==> src/rtl/core_pkg.sv <==
// ----------------------------------------------------------------------------
// core_pkg
//   Shared types and defaults for the instruction fetch slice.
//   - ADDR_WIDTH / DATA_WIDTH : fetch address and instruction word widths
//   - IFETCH_FIFO_DEPTH       : default instruction buffer depth (credit limit)
//   - IFETCH_MAX_OUTSTANDING  : default cap on granted-but-unanswered requests
//   - ifetch_state_e          : fetch FSM states (RUN / DRAIN)
//   - ifetch_entry_t          : buffered instruction with its PC
// ----------------------------------------------------------------------------
package core_pkg;

    localparam int ADDR_WIDTH             = 32;
    localparam int DATA_WIDTH             = 32;
    localparam int IFETCH_FIFO_DEPTH      = 2;
    localparam int IFETCH_MAX_OUTSTANDING = 2;

    typedef enum logic {
        IFETCH_RUN   = 1'b0,
        IFETCH_DRAIN = 1'b1
    } ifetch_state_e;

    typedef struct packed {
        logic [DATA_WIDTH-1:0] instr;
        logic [ADDR_WIDTH-1:0] pc;
    } ifetch_entry_t;

endpackage

==> src/rtl/ifetch_if.sv <==
// ----------------------------------------------------------------------------
// ifetch_if
//   Instruction-memory request bus (req/gnt/rvalid).
//   - req    : fetch request              (master -> slave)
//   - addr   : fetch address              (master -> slave)
//   - gnt    : request accepted           (slave -> master)
//   - rvalid : response valid, in order   (slave -> master)
//   - rdata  : instruction word           (slave -> master)
//   modport master : fetch unit side
//   modport slave  : memory side
// ----------------------------------------------------------------------------
interface ifetch_if;
    import core_pkg::*;

    logic                  req;
    logic [ADDR_WIDTH-1:0] addr;
    logic                  gnt;
    logic                  rvalid;
    logic [DATA_WIDTH-1:0] rdata;

    modport master (output req, addr, input gnt, rvalid, rdata);
    modport slave  (input req, addr, output gnt, rvalid, rdata);

endinterface

==> src/rtl/ifetch_fifo.sv <==
// ----------------------------------------------------------------------------
// ifetch_fifo
//   Generic synchronous FIFO with async active-low reset and sync clear.
//   Parameters: Width (entry bits), Depth (entries, power of 2, >= 2).
//   Ports:
//   - clk_i, rstn_i : clock, async active-low reset
//   - clr_i         : drop all entries (wins over push/pop)
//   - push_i/wdata_i: write; ignored when full unless popping the same cycle
//   - pop_i         : read advance; ignored when empty
//   - rdata_o       : head entry, forced to 0 while empty
//   - empty_o/full_o/count_o : occupancy
// ----------------------------------------------------------------------------
module ifetch_fifo #(
    parameter int Width = 32,
    parameter int Depth = 2
) (
    input  logic                       clk_i,
    input  logic                       rstn_i,
    input  logic                       clr_i,
    input  logic                       push_i,
    input  logic [Width-1:0]           wdata_i,
    input  logic                       pop_i,
    output logic [Width-1:0]           rdata_o,
    output logic                       empty_o,
    output logic                       full_o,
    output logic [$clog2(Depth+1)-1:0] count_o
);
    localparam int PtrW = $clog2(Depth);
    localparam int CntW = $clog2(Depth + 1);
    localparam logic [PtrW-1:0] PtrOne = PtrW'(1);

    logic [Width-1:0] mem [Depth];
    logic [PtrW-1:0]  wr_q, rd_q;
    logic [CntW-1:0]  cnt_q;
    logic             push_ok, pop_ok;

    assign empty_o = (cnt_q == '0);
    assign full_o  = (cnt_q == CntW'(Depth));
    assign count_o = cnt_q;
    assign rdata_o = empty_o ? '0 : mem[rd_q];

    // A full FIFO still accepts a push when the head leaves in the same cycle.
    assign pop_ok  = pop_i && !empty_o;
    assign push_ok = push_i && (!full_o || pop_i);

    // Power-of-2 depth: pointers wrap by natural overflow.
    always_ff @(posedge clk_i or negedge rstn_i) begin
        if (!rstn_i) begin
            wr_q  <= '0;
            rd_q  <= '0;
            cnt_q <= '0;
        end else if (clr_i) begin
            wr_q  <= '0;
            rd_q  <= '0;
            cnt_q <= '0;
        end else begin
            if (push_ok) wr_q <= wr_q + PtrOne;
            if (pop_ok)  rd_q <= rd_q + PtrOne;
            cnt_q <= cnt_q + CntW'(push_ok) - CntW'(pop_ok);
        end
    end

    // Storage is data-path only; occupancy gates every read.
    always_ff @(posedge clk_i) begin
        if (push_ok && !clr_i) mem[wr_q] <= wdata_i;
    end

endmodule

==> src/rtl/ifetch.sv <==
// ----------------------------------------------------------------------------
// ifetch
//   Instruction fetch unit. Issues instruction-memory requests at pc_i,
//   pulses pc_adv_o back to the PC updater on each accepted request, buffers
//   responses with their PCs and delivers them to decode over valid/ready.
//   A redirect (flush_i) drops buffered data and discards in-flight responses.
//   Parameters: FifoDepth (buffer entries / credit limit), MaxOutstanding.
//   Ports:
//   - clk_i, rstn_i        : clock, async active-low reset
//   - pc_i, pc_adv_o       : PC updater interface
//   - flush_i              : redirect; new PC appears on pc_i next cycle
//   - imem                 : ifetch_if.master request bus
//   - instr_valid_o/instr_o/instr_pc_o/instr_ready_i : decode handshake
//   - perf_fetch_o, perf_stall_o : delivered / starved counters
//   Build option: IFETCH_PERF_EN enables the perf counters; otherwise they
//   read 0 and no counter state exists.
// ----------------------------------------------------------------------------
module ifetch
    import core_pkg::*;
#(
    parameter int FifoDepth      = IFETCH_FIFO_DEPTH,
    parameter int MaxOutstanding = IFETCH_MAX_OUTSTANDING
) (
    input  logic                  clk_i,
    input  logic                  rstn_i,
    input  logic [ADDR_WIDTH-1:0] pc_i,
    output logic                  pc_adv_o,
    input  logic                  flush_i,
    ifetch_if.master              imem,
    output logic                  instr_valid_o,
    output logic [DATA_WIDTH-1:0] instr_o,
    output logic [ADDR_WIDTH-1:0] instr_pc_o,
    input  logic                  instr_ready_i,
    output logic [31:0]           perf_fetch_o,
    output logic [31:0]           perf_stall_o
);
    localparam int OutW = $clog2(MaxOutstanding + 1);
    localparam int CntW = $clog2(FifoDepth + 1);
    localparam logic [OutW-1:0] OutOne = OutW'(1);

    ifetch_state_e   state_q, state_d;
    logic [OutW-1:0] out_q, out_d;
    logic [OutW-1:0] disc_q, disc_d;

    logic            credit_ok, accept, rsp_keep;

    ifetch_entry_t   ibuf_wdata, ibuf_head;
    logic            ibuf_empty, ibuf_full;
    logic [CntW-1:0] ibuf_cnt;

    logic [ADDR_WIDTH-1:0] pend_head;
    logic                  pend_empty, pend_full;
    logic [CntW-1:0]       pend_cnt;

    // Buffered plus in-flight must never exceed the buffer, so every
    // response has a slot waiting for it.
    assign credit_ok = (int'(out_q) < MaxOutstanding)
                    && ((int'(out_q) + int'(ibuf_cnt)) < FifoDepth);

    // Reset is folded in so the bus reads idle while rstn_i is low.
    assign imem.req  = rstn_i && !flush_i && (state_q == IFETCH_RUN) && credit_ok;
    assign imem.addr = rstn_i ? pc_i : '0;
    assign accept    = imem.req && imem.gnt;
    assign pc_adv_o  = accept;

    // Responses are kept only when no stale ones remain to be discarded.
    assign rsp_keep  = imem.rvalid && (disc_q == '0);

    assign ibuf_wdata = '{instr: imem.rdata, pc: pend_head};

    ifetch_fifo #(.Width($bits(ifetch_entry_t)), .Depth(FifoDepth)) u_ibuf (
        .clk_i   (clk_i),
        .rstn_i  (rstn_i),
        .clr_i   (flush_i),
        .push_i  (rsp_keep),
        .wdata_i (ibuf_wdata),
        .pop_i   (instr_ready_i),
        .rdata_o (ibuf_head),
        .empty_o (ibuf_empty),
        .full_o  (ibuf_full),
        .count_o (ibuf_cnt)
    );

    ifetch_fifo #(.Width(ADDR_WIDTH), .Depth(FifoDepth)) u_pend (
        .clk_i   (clk_i),
        .rstn_i  (rstn_i),
        .clr_i   (flush_i),
        .push_i  (accept),
        .wdata_i (pc_i),
        .pop_i   (rsp_keep),
        .rdata_o (pend_head),
        .empty_o (pend_empty),
        .full_o  (pend_full),
        .count_o (pend_cnt)
    );

    assign instr_valid_o = !ibuf_empty;
    assign instr_o       = ibuf_head.instr;
    assign instr_pc_o    = ibuf_head.pc;

    always_ff @(posedge clk_i or negedge rstn_i) begin
        if (!rstn_i) begin
            state_q <= IFETCH_RUN;
            out_q   <= '0;
            disc_q  <= '0;
        end else begin
            state_q <= state_d;
            out_q   <= out_d;
            disc_q  <= disc_d;
        end
    end

    always_comb begin
        state_d = state_q;
        out_d   = out_q;
        disc_d  = disc_q;
        if (flush_i) begin
            // Everything still in flight is stale; a response landing this
            // cycle is already accounted for.
            disc_d  = out_q - OutW'(imem.rvalid);
            out_d   = disc_d;
            state_d = (disc_d != '0) ? IFETCH_DRAIN : IFETCH_RUN;
        end else begin
            unique case (state_q)
                IFETCH_RUN: begin
                    out_d = out_q + OutW'(accept) - OutW'(imem.rvalid);
                end
                IFETCH_DRAIN: begin
                    if (imem.rvalid) begin
                        disc_d = disc_q - OutOne;
                        out_d  = out_q - OutOne;
                        if (disc_q == OutOne) state_d = IFETCH_RUN;
                    end
                end
                default: state_d = IFETCH_RUN;
            endcase
        end
    end

`ifdef IFETCH_PERF_EN
    logic [31:0] perf_fetch_q, perf_stall_q;

    always_ff @(posedge clk_i or negedge rstn_i) begin
        if (!rstn_i) begin
            perf_fetch_q <= '0;
            perf_stall_q <= '0;
        end else begin
            if (instr_valid_o && instr_ready_i)  perf_fetch_q <= perf_fetch_q + 32'd1;
            if (instr_ready_i && !instr_valid_o) perf_stall_q <= perf_stall_q + 32'd1;
        end
    end

    assign perf_fetch_o = perf_fetch_q;
    assign perf_stall_o = perf_stall_q;
`else
    assign perf_fetch_o = '0;
    assign perf_stall_o = '0;
`endif

    // Protocol and bookkeeping invariants.
    a_rvalid_owed: assert property (@(posedge clk_i) disable iff (!rstn_i)
        imem.rvalid |-> (out_q != '0));
    a_pend_head: assert property (@(posedge clk_i) disable iff (!rstn_i)
        rsp_keep |-> !pend_empty);
    a_pend_room: assert property (@(posedge clk_i) disable iff (!rstn_i)
        accept |-> !pend_full);
    a_ibuf_room: assert property (@(posedge clk_i) disable iff (!rstn_i)
        rsp_keep |-> (!ibuf_full || instr_ready_i));
    a_pend_track: assert property (@(posedge clk_i) disable iff (!rstn_i)
        (state_q == IFETCH_RUN) |-> (int'(pend_cnt) == int'(out_q)));

endmodule

==> src/flat_wrapper.sv <==
// flat-port wrapper written by rule: the top's interface ports become plain ports
module ifetch_flat import core_pkg::*;
#(
    parameter int FifoDepth      = IFETCH_FIFO_DEPTH,
    parameter int MaxOutstanding = IFETCH_MAX_OUTSTANDING
)
  (clk_i, rstn_i, pc_i, pc_adv_o, flush_i, instr_valid_o, instr_o, instr_pc_o, instr_ready_i, perf_fetch_o, perf_stall_o, imem_req, imem_addr, imem_gnt, imem_rvalid, imem_rdata);
  ifetch_if imem_i ();
  input  logic clk_i;
  input  logic rstn_i;
  input  logic [ADDR_WIDTH-1:0] pc_i;
  output logic pc_adv_o;
  input  logic flush_i;
  output logic instr_valid_o;
  output logic [DATA_WIDTH-1:0] instr_o;
  output logic [ADDR_WIDTH-1:0] instr_pc_o;
  input  logic instr_ready_i;
  output logic [31:0] perf_fetch_o;
  output logic [31:0] perf_stall_o;
  output wire logic [$bits(imem_i.req)-1:0] imem_req;
  output wire logic [$bits(imem_i.addr)-1:0] imem_addr;
  input wire logic [$bits(imem_i.gnt)-1:0] imem_gnt;
  input wire logic [$bits(imem_i.rvalid)-1:0] imem_rvalid;
  input wire logic [$bits(imem_i.rdata)-1:0] imem_rdata;
  assign imem_req = imem_i.req;
  assign imem_addr = imem_i.addr;
  assign imem_i.gnt = imem_gnt;
  assign imem_i.rvalid = imem_rvalid;
  assign imem_i.rdata = imem_rdata;
  ifetch #(.FifoDepth(FifoDepth), .MaxOutstanding(MaxOutstanding)) u_core (.clk_i(clk_i), .rstn_i(rstn_i), .pc_i(pc_i), .pc_adv_o(pc_adv_o), .flush_i(flush_i), .imem(imem_i), .instr_valid_o(instr_valid_o), .instr_o(instr_o), .instr_pc_o(instr_pc_o), .instr_ready_i(instr_ready_i), .perf_fetch_o(perf_fetch_o), .perf_stall_o(perf_stall_o));
endmodule
==> config.mk <==
export PLATFORM = asap7
export DESIGN_NAME = ifetch_flat
export DESIGN_NICKNAME = d
export VERILOG_FILES = /design/src/rtl/core_pkg.sv /design/src/rtl/ifetch_if.sv /design/src/rtl/ifetch_fifo.sv /design/src/rtl/ifetch.sv /design/src/flat_wrapper.sv
export SDC_FILE = /design/constraint.sdc
export NUM_CORES = 1
export LEC_CHECK = 0
export BUFFER_PORTS_ARGS = -buffer_cell BUFx2_ASAP7_75t_R
export CORE_MARGIN = 1
export CORE_UTILIZATION = 45
export CORNER = TC
export CTS_CLUSTER_SIZE = 12
export DETAILED_ROUTE_END_ITERATION = 7
export PLACE_DENSITY_LB_ADDON = 0.3
export SYNTH_ARGS = -nofsm -noshare
export SYNTH_HDL_FRONTEND = slang
export SYNTH_HIERARCHICAL = 1
export SYNTH_MINIMUM_KEEP_SIZE = 0
export SYNTH_SLANG_ARGS = --single-unit
==> constraint.sdc <==
# times in ps, capacitances in fF
create_clock -name clk_i -period 840 [get_ports clk_i]
set_clock_uncertainty 15 [all_clocks]
set_input_delay 84 -clock clk_i [delete_from_list [all_inputs] [get_ports clk_i]]
set_output_delay 84 -clock clk_i [all_outputs]
set_load 2 [all_outputs]
==> results_dict.tcl, run 1 <==
set metrics [dict create \
    intPower_mw 0.7726 \
    hold_viol 0 \
    clock_latency_ps 98 \
    drive_gt1_share_pct 44.30 \
    gp_congestion 0.5552 \
    dp_hpwl_um 1927 \
    die_h_um 20.50 \
    maxSlewViolCount 0 \
    wl_m2_um 1273 \
    setup_slack_ps 346.2 \
    ys_warn_count 35 \
    dp_slack_ps 291.6 \
    synthCells 1199 \
    clk_pin_slew_ps 17 \
    min_period_ps 493.8 \
    syn_avg_cell_area_um2 0.1284 \
    die_area_um2 420.1 \
    pwr-share-comb_pct 31.6 \
    p_sw_mw 0.3264 \
    dr_total_vias 10490 \
    grt_pass1_wl_um 4772 \
    crit_arrival_ps 395 \
    tightest_slew_ps 273.2 \
    rsz0062_at_grt "no" \
    syn_area_um2 154.0 \
    fmax_mhz 2025 \
    maxSlewHeadroom_pct 14.63 \
    area_delta_synth_final_pct 7.179 \
    cp-end-kind "output port" \
    n_antenna_cell 0 \
    dr.pass1.iters 4 \
    status "completed" \
    die_w_um 20.50 \
    cts_tree "done" \
    hp-class "in -> async" \
    m4_length_um 268 \
    worst_setup_path_start_kind "register" \
    cts_made_buffers 25 \
    power_density_nw_per_um2 6662 \
    drt-total-wl_um 3124 \
    cts-root-buf "BUFx4" \
    drc 0 \
    wl_m3_um 1441 \
    nNetsFinal 1414 \
    post_drt_wl_per_cell_um 2.090 \
    fill_cells 1870 \
    rows 68 \
    drt-initial-drc-count 208 \
    timing.final.crit_share_pct 58.79 \
    core_um2 339.1 \
    power.leakage_nw 152.0 \
    fin_setup_tns_ps 0 \
    ant_nets 0 \
    crit_required_ps 741 \
    viasPerCell 7.014 \
    cap_violations 0 \
    crit_fanout 67 \
    overflow 0 \
    pin_count 233 \
    initial_core_util_pct 45.40 \
    grt_pass1_vias 9601 \
    multi_input_area_um2 68.72 \
    fin_util_pct 48.66 \
    p_sw_share_pct 29.69 \
    grt_max_degree 91 \
    grt_use_total_pct 8.712 \
    critPathKind "reg -> out" \
    cts-htree-levels 1 \
    cts.sinks 205 \
    whs_ps 7.031 \
    clkPwrFrac_pct 20.5 \
    register_area_um2 60.92 \
    finalSetupViolCount 0 \
    clk_path_buf_depth 3 \
    portBuffers 168 \
    peakVddDrop_mv 1.664 \
    seq_power_share_pct 47.9 \
]
[layout by cell type (no fill, tap or decap), types with 4 or more instances in the layout]
master / instances
AND3x1: 40
INVx1: 137
OA211x2: 98
AOI21x1: 66
AND2x2: 35
BUFx4: 4
BUFx8: 22
BUFx2: 211
TIEHIx1: 13
BUFx3: 5
DFFHQNx1: 192
AO21x1: 16
INVx2: 7
NAND2x1: 105
AO21x2: 89
TIELOx1: 64
OR3x1: 100
OA21x2: 101
DFFASRHQNx1: 13
[path summary, 6_finish.rpt]
kind	startpoint	endpoint	slack, ps	cells after the start
min in group clk_i	imem_rvalid	u_core/disc_q[0]	7	2
min reg2reg	u_core/u_ibuf/mem[1][38]	u_core/u_ibuf/mem[1][38]	52	2
max	u_core/u_ibuf/count_o[0]	instr_o[2]	346	4
max reg2reg	u_core/u_ibuf/count_o[1]	u_core/u_pend/mem[1][15]	369	8
min	rstn_i	u_core/disc_q[0]	7	2
max in group asynchronous	rstn_i	u_core/u_pend/count_o[1]	758	2
[power by group through the flow]
stage | clock (mW) | sequential (mW) | combinational, mW
floorplan | 0 | 0.529 | 0.337
global placement | 0 | 0.535 | 0.341
detailed placement | 0 | 0.537 | 0.344
CTS | 0.228 | 0.526 | 0.348
global route | 0.238 | 0.531 | 0.367
finish | 0.226 | 0.526 | 0.348
[timing repair]
item | 4_1_cts | 5_1_grt
hold endpoints to repair | 43 | 0
setup buffers | 0 | 0
resized for setup | 0 | 0
hold buffers | 34 | 0
[layout make-up]
cell class | count | share of cell area (%)
clock buffers | 40 | 3.437
clock inverters | 2 | 0.08836
inverters | 147 | 4.100
multi-input cells | 679 | 41.65
flip-flops and latches | 205 | 36.92
well taps | 136 | 2.403
tie cells | 77 | 2.041
repair buffers | 209 | 9.366
[per-layer routing]
layer | track usage, % | vias to the layer above | share of wire, %
M1 | - | 4146 | -
M2 | 20.67 | 5618 | 41
M3 | 17.18 | 565 | 46
M4 | 2.484 | 157 | 8.6
M5 | 2.168 | 0 | 4.5
M6 | 0 | 0 | 0
M7 | 0 | - | 0
[stage by stage]
stage	instances	total power, mW	cell area, µm²
after detailed placement	1419	0.8803	156.7
after floorplan	1272	0.8659	157.1
after global placement	1419	0.8763	156.7
final	1495	1.099	165.0
after global routing	1495	1.136	165.0
after CTS	1495	1.103	165.0
[sequential cells by signal (all words and copies together) (netlist names)]
name,count
u_core/u_ibuf/wr_q,1
u_core/u_pend/rd_q,1
u_core/u_ibuf/count_o,2
u_core/u_pend/mem,64
u_core/u_pend/count_o,2
u_core/u_pend/wr_q,1
u_core/out_q,2
u_core/u_ibuf/mem,128
u_core/disc_q,2
u_core/u_ibuf/rd_q,1
u_core/state_q,1
[critical path, stage by stage, from the launching register on]
cell and delay, ps:
DFFASRHQNx1 97, NAND2x1 16, BUFx3 55, OA211x2 76
BUFx2 24
No activity file was read; power rests on OpenSTA's default activity.
==> run 2, diff against run 1 <==
- ABC_AREA: not set -> 1
- clock period: 840 -> 445 ps (I/O delays scaled with it)
==> results_dict.tcl, run 2 <==
set metrics [dict create \
    synth.largest_area_cell "DFFHQNx1" \
    min_to "u_core/u_ibuf/mem[1][63]" \
    power_density_nw_per_um2 13610 \
    worst_setup_path_start_kind "register" \
    portBuffers 168 \
    registers.top_by_ff_count "u_core/u_ibuf/mem" \
    cts-root-buf "BUFx4" \
    yosysMostFrequentCell "DFFHQNx1" \
    core_um2 320.4 \
    syn_avg_cell_area_um2 0.1381 \
    cap_violations 0 \
    whs_ps 9.591 \
    post_drt_wl_per_cell_um 1.774 \
    critPathKind "reg -> out" \
    synthTopCellsByArea "DFFHQNx1, AOI21x1, OAI21x1" \
    fin_setup_tns_ps 0 \
    maxSlewHeadroom_pct 29.58 \
    clock_latency_ps 97 \
    grt_use_total_pct 8.717 \
    ant_nets 0 \
    reg2reg_to "u_core/u_pend/mem[0][26]" \
    dr_total_vias 10300 \
    drc 0 \
    ys_seq_area_share_pct 41.49 \
    fin_util_pct 56.05 \
    wl_m3_um 1331 \
    ys.flop_type "DFFHQNx1" \
    r2r_start "u_core/u_ibuf/count_o[1]" \
    dr.pass1.iters 4 \
    syn_area_um2 146.8 \
    die_w_um 20.06 \
    initial_core_util_pct 45.81 \
    peakVddDrop_mv 5.268 \
    clk_path_buf_depth 3 \
    wl_m2_um 1226 \
    cts.sinks 205 \
    min_delay_path_depth 5 \
    hp-class "in -> reg" \
    final_common_cell "BUFx2" \
    fill_cells 1666 \
    drt-total-wl_um 2898 \
    placed_area_um2 153.7 \
    n_antenna_cell 0 \
    grt_pass1_wl_um 4760 \
    die_area_um2 402.4 \
    cts_tree "done" \
    m4_length_um 206 \
    die_h_um 20.06 \
    ys_warn_count 35 \
    synthCells 1063 \
    crit_required_ps 386 \
    hold_viol 0 \
    timing.final.crit_share_pct 94.52 \
    synth.distinct_cells 34 \
    drt-initial-drc-count 235 \
    tightest_slew_ps 225.3 \
    crit_fanout 66 \
    area_delta_synth_final_pct 22.34 \
    power_mw 2.444 \
    cts_resized 0 \
    largest_reg_flops 128 \
    dp_hpwl_um 1821 \
    power.leakage_nw 159.9 \
    layout_common_cells "BUFx2, DFFHQNx1, AO21x1" \
    drive_gt1_share_pct 43.74 \
    cts_made_buffers 26 \
    yosys_register_bits 205 \
    nNetsFinal 1556 \
    min_period_ps 420.6 \
    pin_count 233 \
    grt_max_degree 67 \
    fin_area_um2 179.6 \
    rsz0062_at_grt "no" \
    gp_congestion 0.5342 \
    status "completed" \
    finalSetupViolCount 0 \
    fmax_mhz 2377 \
    crit_arrival_ps 361 \
    clk_pin_slew_ps 16 \
    maxSlewViolCount 0 \
    yosys-top-cells-count "DFFHQNx1, AO21x1, NAND2x1, NOR2x1, AOI21x1" \
    reg_top3 "u_core/u_ibuf/mem (128), u_core/u_pend/mem (64)" \
    hp-start "imem_rdata[31]" \
    r2r_cells 11 \
    rows 66 \
    cts-htree-levels 1 \
    rrSetupSlack_ps 40 \
    grt_pass1_vias 10040 \
    overflow 0 \
    ys_async_sr_fraction_pct 6.341 \
    synth_top_area_share_pct 38.14 \
    cp-end-kind "output port" \
    viasPerCell 6.302 \
]
==> run 2: cell types whose count changed in the layout (fill, tap and decap cells not counted), moves of 4 or more <==
cell | before | now
BUFx2 | 211 | 455
INVx1 | 137 | 21
NOR2x1 | 2 | 106
OA21x2 | 101 | 2
OAI21x1 | 0 | 99
OA211x2 | 98 | 0
AO21x1 | 16 | 113
OR3x1 | 100 | 3
AOI21x1 | 66 | 102
AND3x1 | 40 | 5
BUFx6f | 2 | 12
NAND2x2 | 1 | 6
AO21x2 | 89 | 85
==> run 2: timing repair <==
item | CTS | global route
hold buffers | 273 | 1
endpoints found under the hold margin | 150 | 1
setup buffers | 0 | 0
==> run 2: power by group <==
| group | internal [mW] | switching (mW) | total [mW] | leakage [nW] |
|---|---|---|---|---|
| Sequential | 0.964 | 0.193 | 1.16 | 45.2 |
| Clock | 0.235 | 0.191 | 0.426 | 7.54 |
| Combinational | 0.432 | 0.429 | 0.861 | 107 |
==> run 2: kinds of logic after synthesis <==
logic type      count (synthesis)  synth area share (%)
compound gates                402                 28.85
xor+xnor                        5                0.5661
buf+inv                       170                 11.25
flops                         205                 41.49
other cells                     4                0.1192
simple gates                  277                 17.72
==> run 2: how the worst max path moves through the flow <==
| stage | from | to | slack, ps | cells after the start |
|---|---|---|---|---|
| 5_1_grt | u_core/u_ibuf/count_o[0] | instr_o[13] | 6 | 6 |
| 6_report | u_core/u_ibuf/count_o[0] | instr_o[13] | 24 | 6 |
| 3_5_place_dp | u_core/u_ibuf/count_o[1] | u_core/u_pend/mem[0][26] | 60 | 10 |
| 4_1_cts | u_core/u_ibuf/count_o[0] | instr_pc_o[13] | 23 | 6 |
| 2_1_floorplan | u_core/u_ibuf/count_o[1] | u_core/u_pend/mem[0][0] | 106 | 10 |
| 3_3_place_gp | u_core/u_ibuf/count_o[1] | u_core/u_pend/mem[0][26] | 66 | 10 |
==> run 2: final cells by class <==
cell class	instances	area, µm²	share of cell area (%)
multi-input combinational	684	69.20	38.53
sequential	205	60.92	33.92
timing repair buffer	463	34.88	19.42
clock buffer	43	5.803	3.231
tap	132	3.849	2.143
tie	77	3.368	1.875
inverter	29	1.473	0.8199
clock inverter	1	0.1166	0.06495
==> run 2: per-stage QoR <==
| stage | worst slack, ps | cells |
|---|---|---|
| 6_report | 24.38 | 1634 |
| 5_1_grt | 5.585 | 1634 |
| 4_1_cts | 22.80 | 1633 |
| 3_5_place_dp | 60.12 | 1316 |
| 3_3_place_gp | 65.50 | 1316 |
| 2_1_floorplan | 106.4 | 1136 |
==> run 2: critical path, cell delays in order (launching register included) <==
cell and delay, ps:
DFFASRHQNx1 84, NAND2x1 35, INVx2 12, BUFx6f 43
AO21x1 38, AOI21x1 14, BUFx2 28
==> run 2: layer usage <==
| metal | vias to the layer above | share of wire (%) | global-route usage [%] |
|---|---|---|---|
| M7 | - | 0 | 0 |
| M6 | 0 | 0 | 0 |
| M5 | 0 | 4.7 | 2.308 |
| M4 | 166 | 7.1 | 2.270 |
| M3 | 526 | 46 | 17.08 |
| M2 | 5394 | 42 | 20.85 |
| M1 | 4212 | - | - |
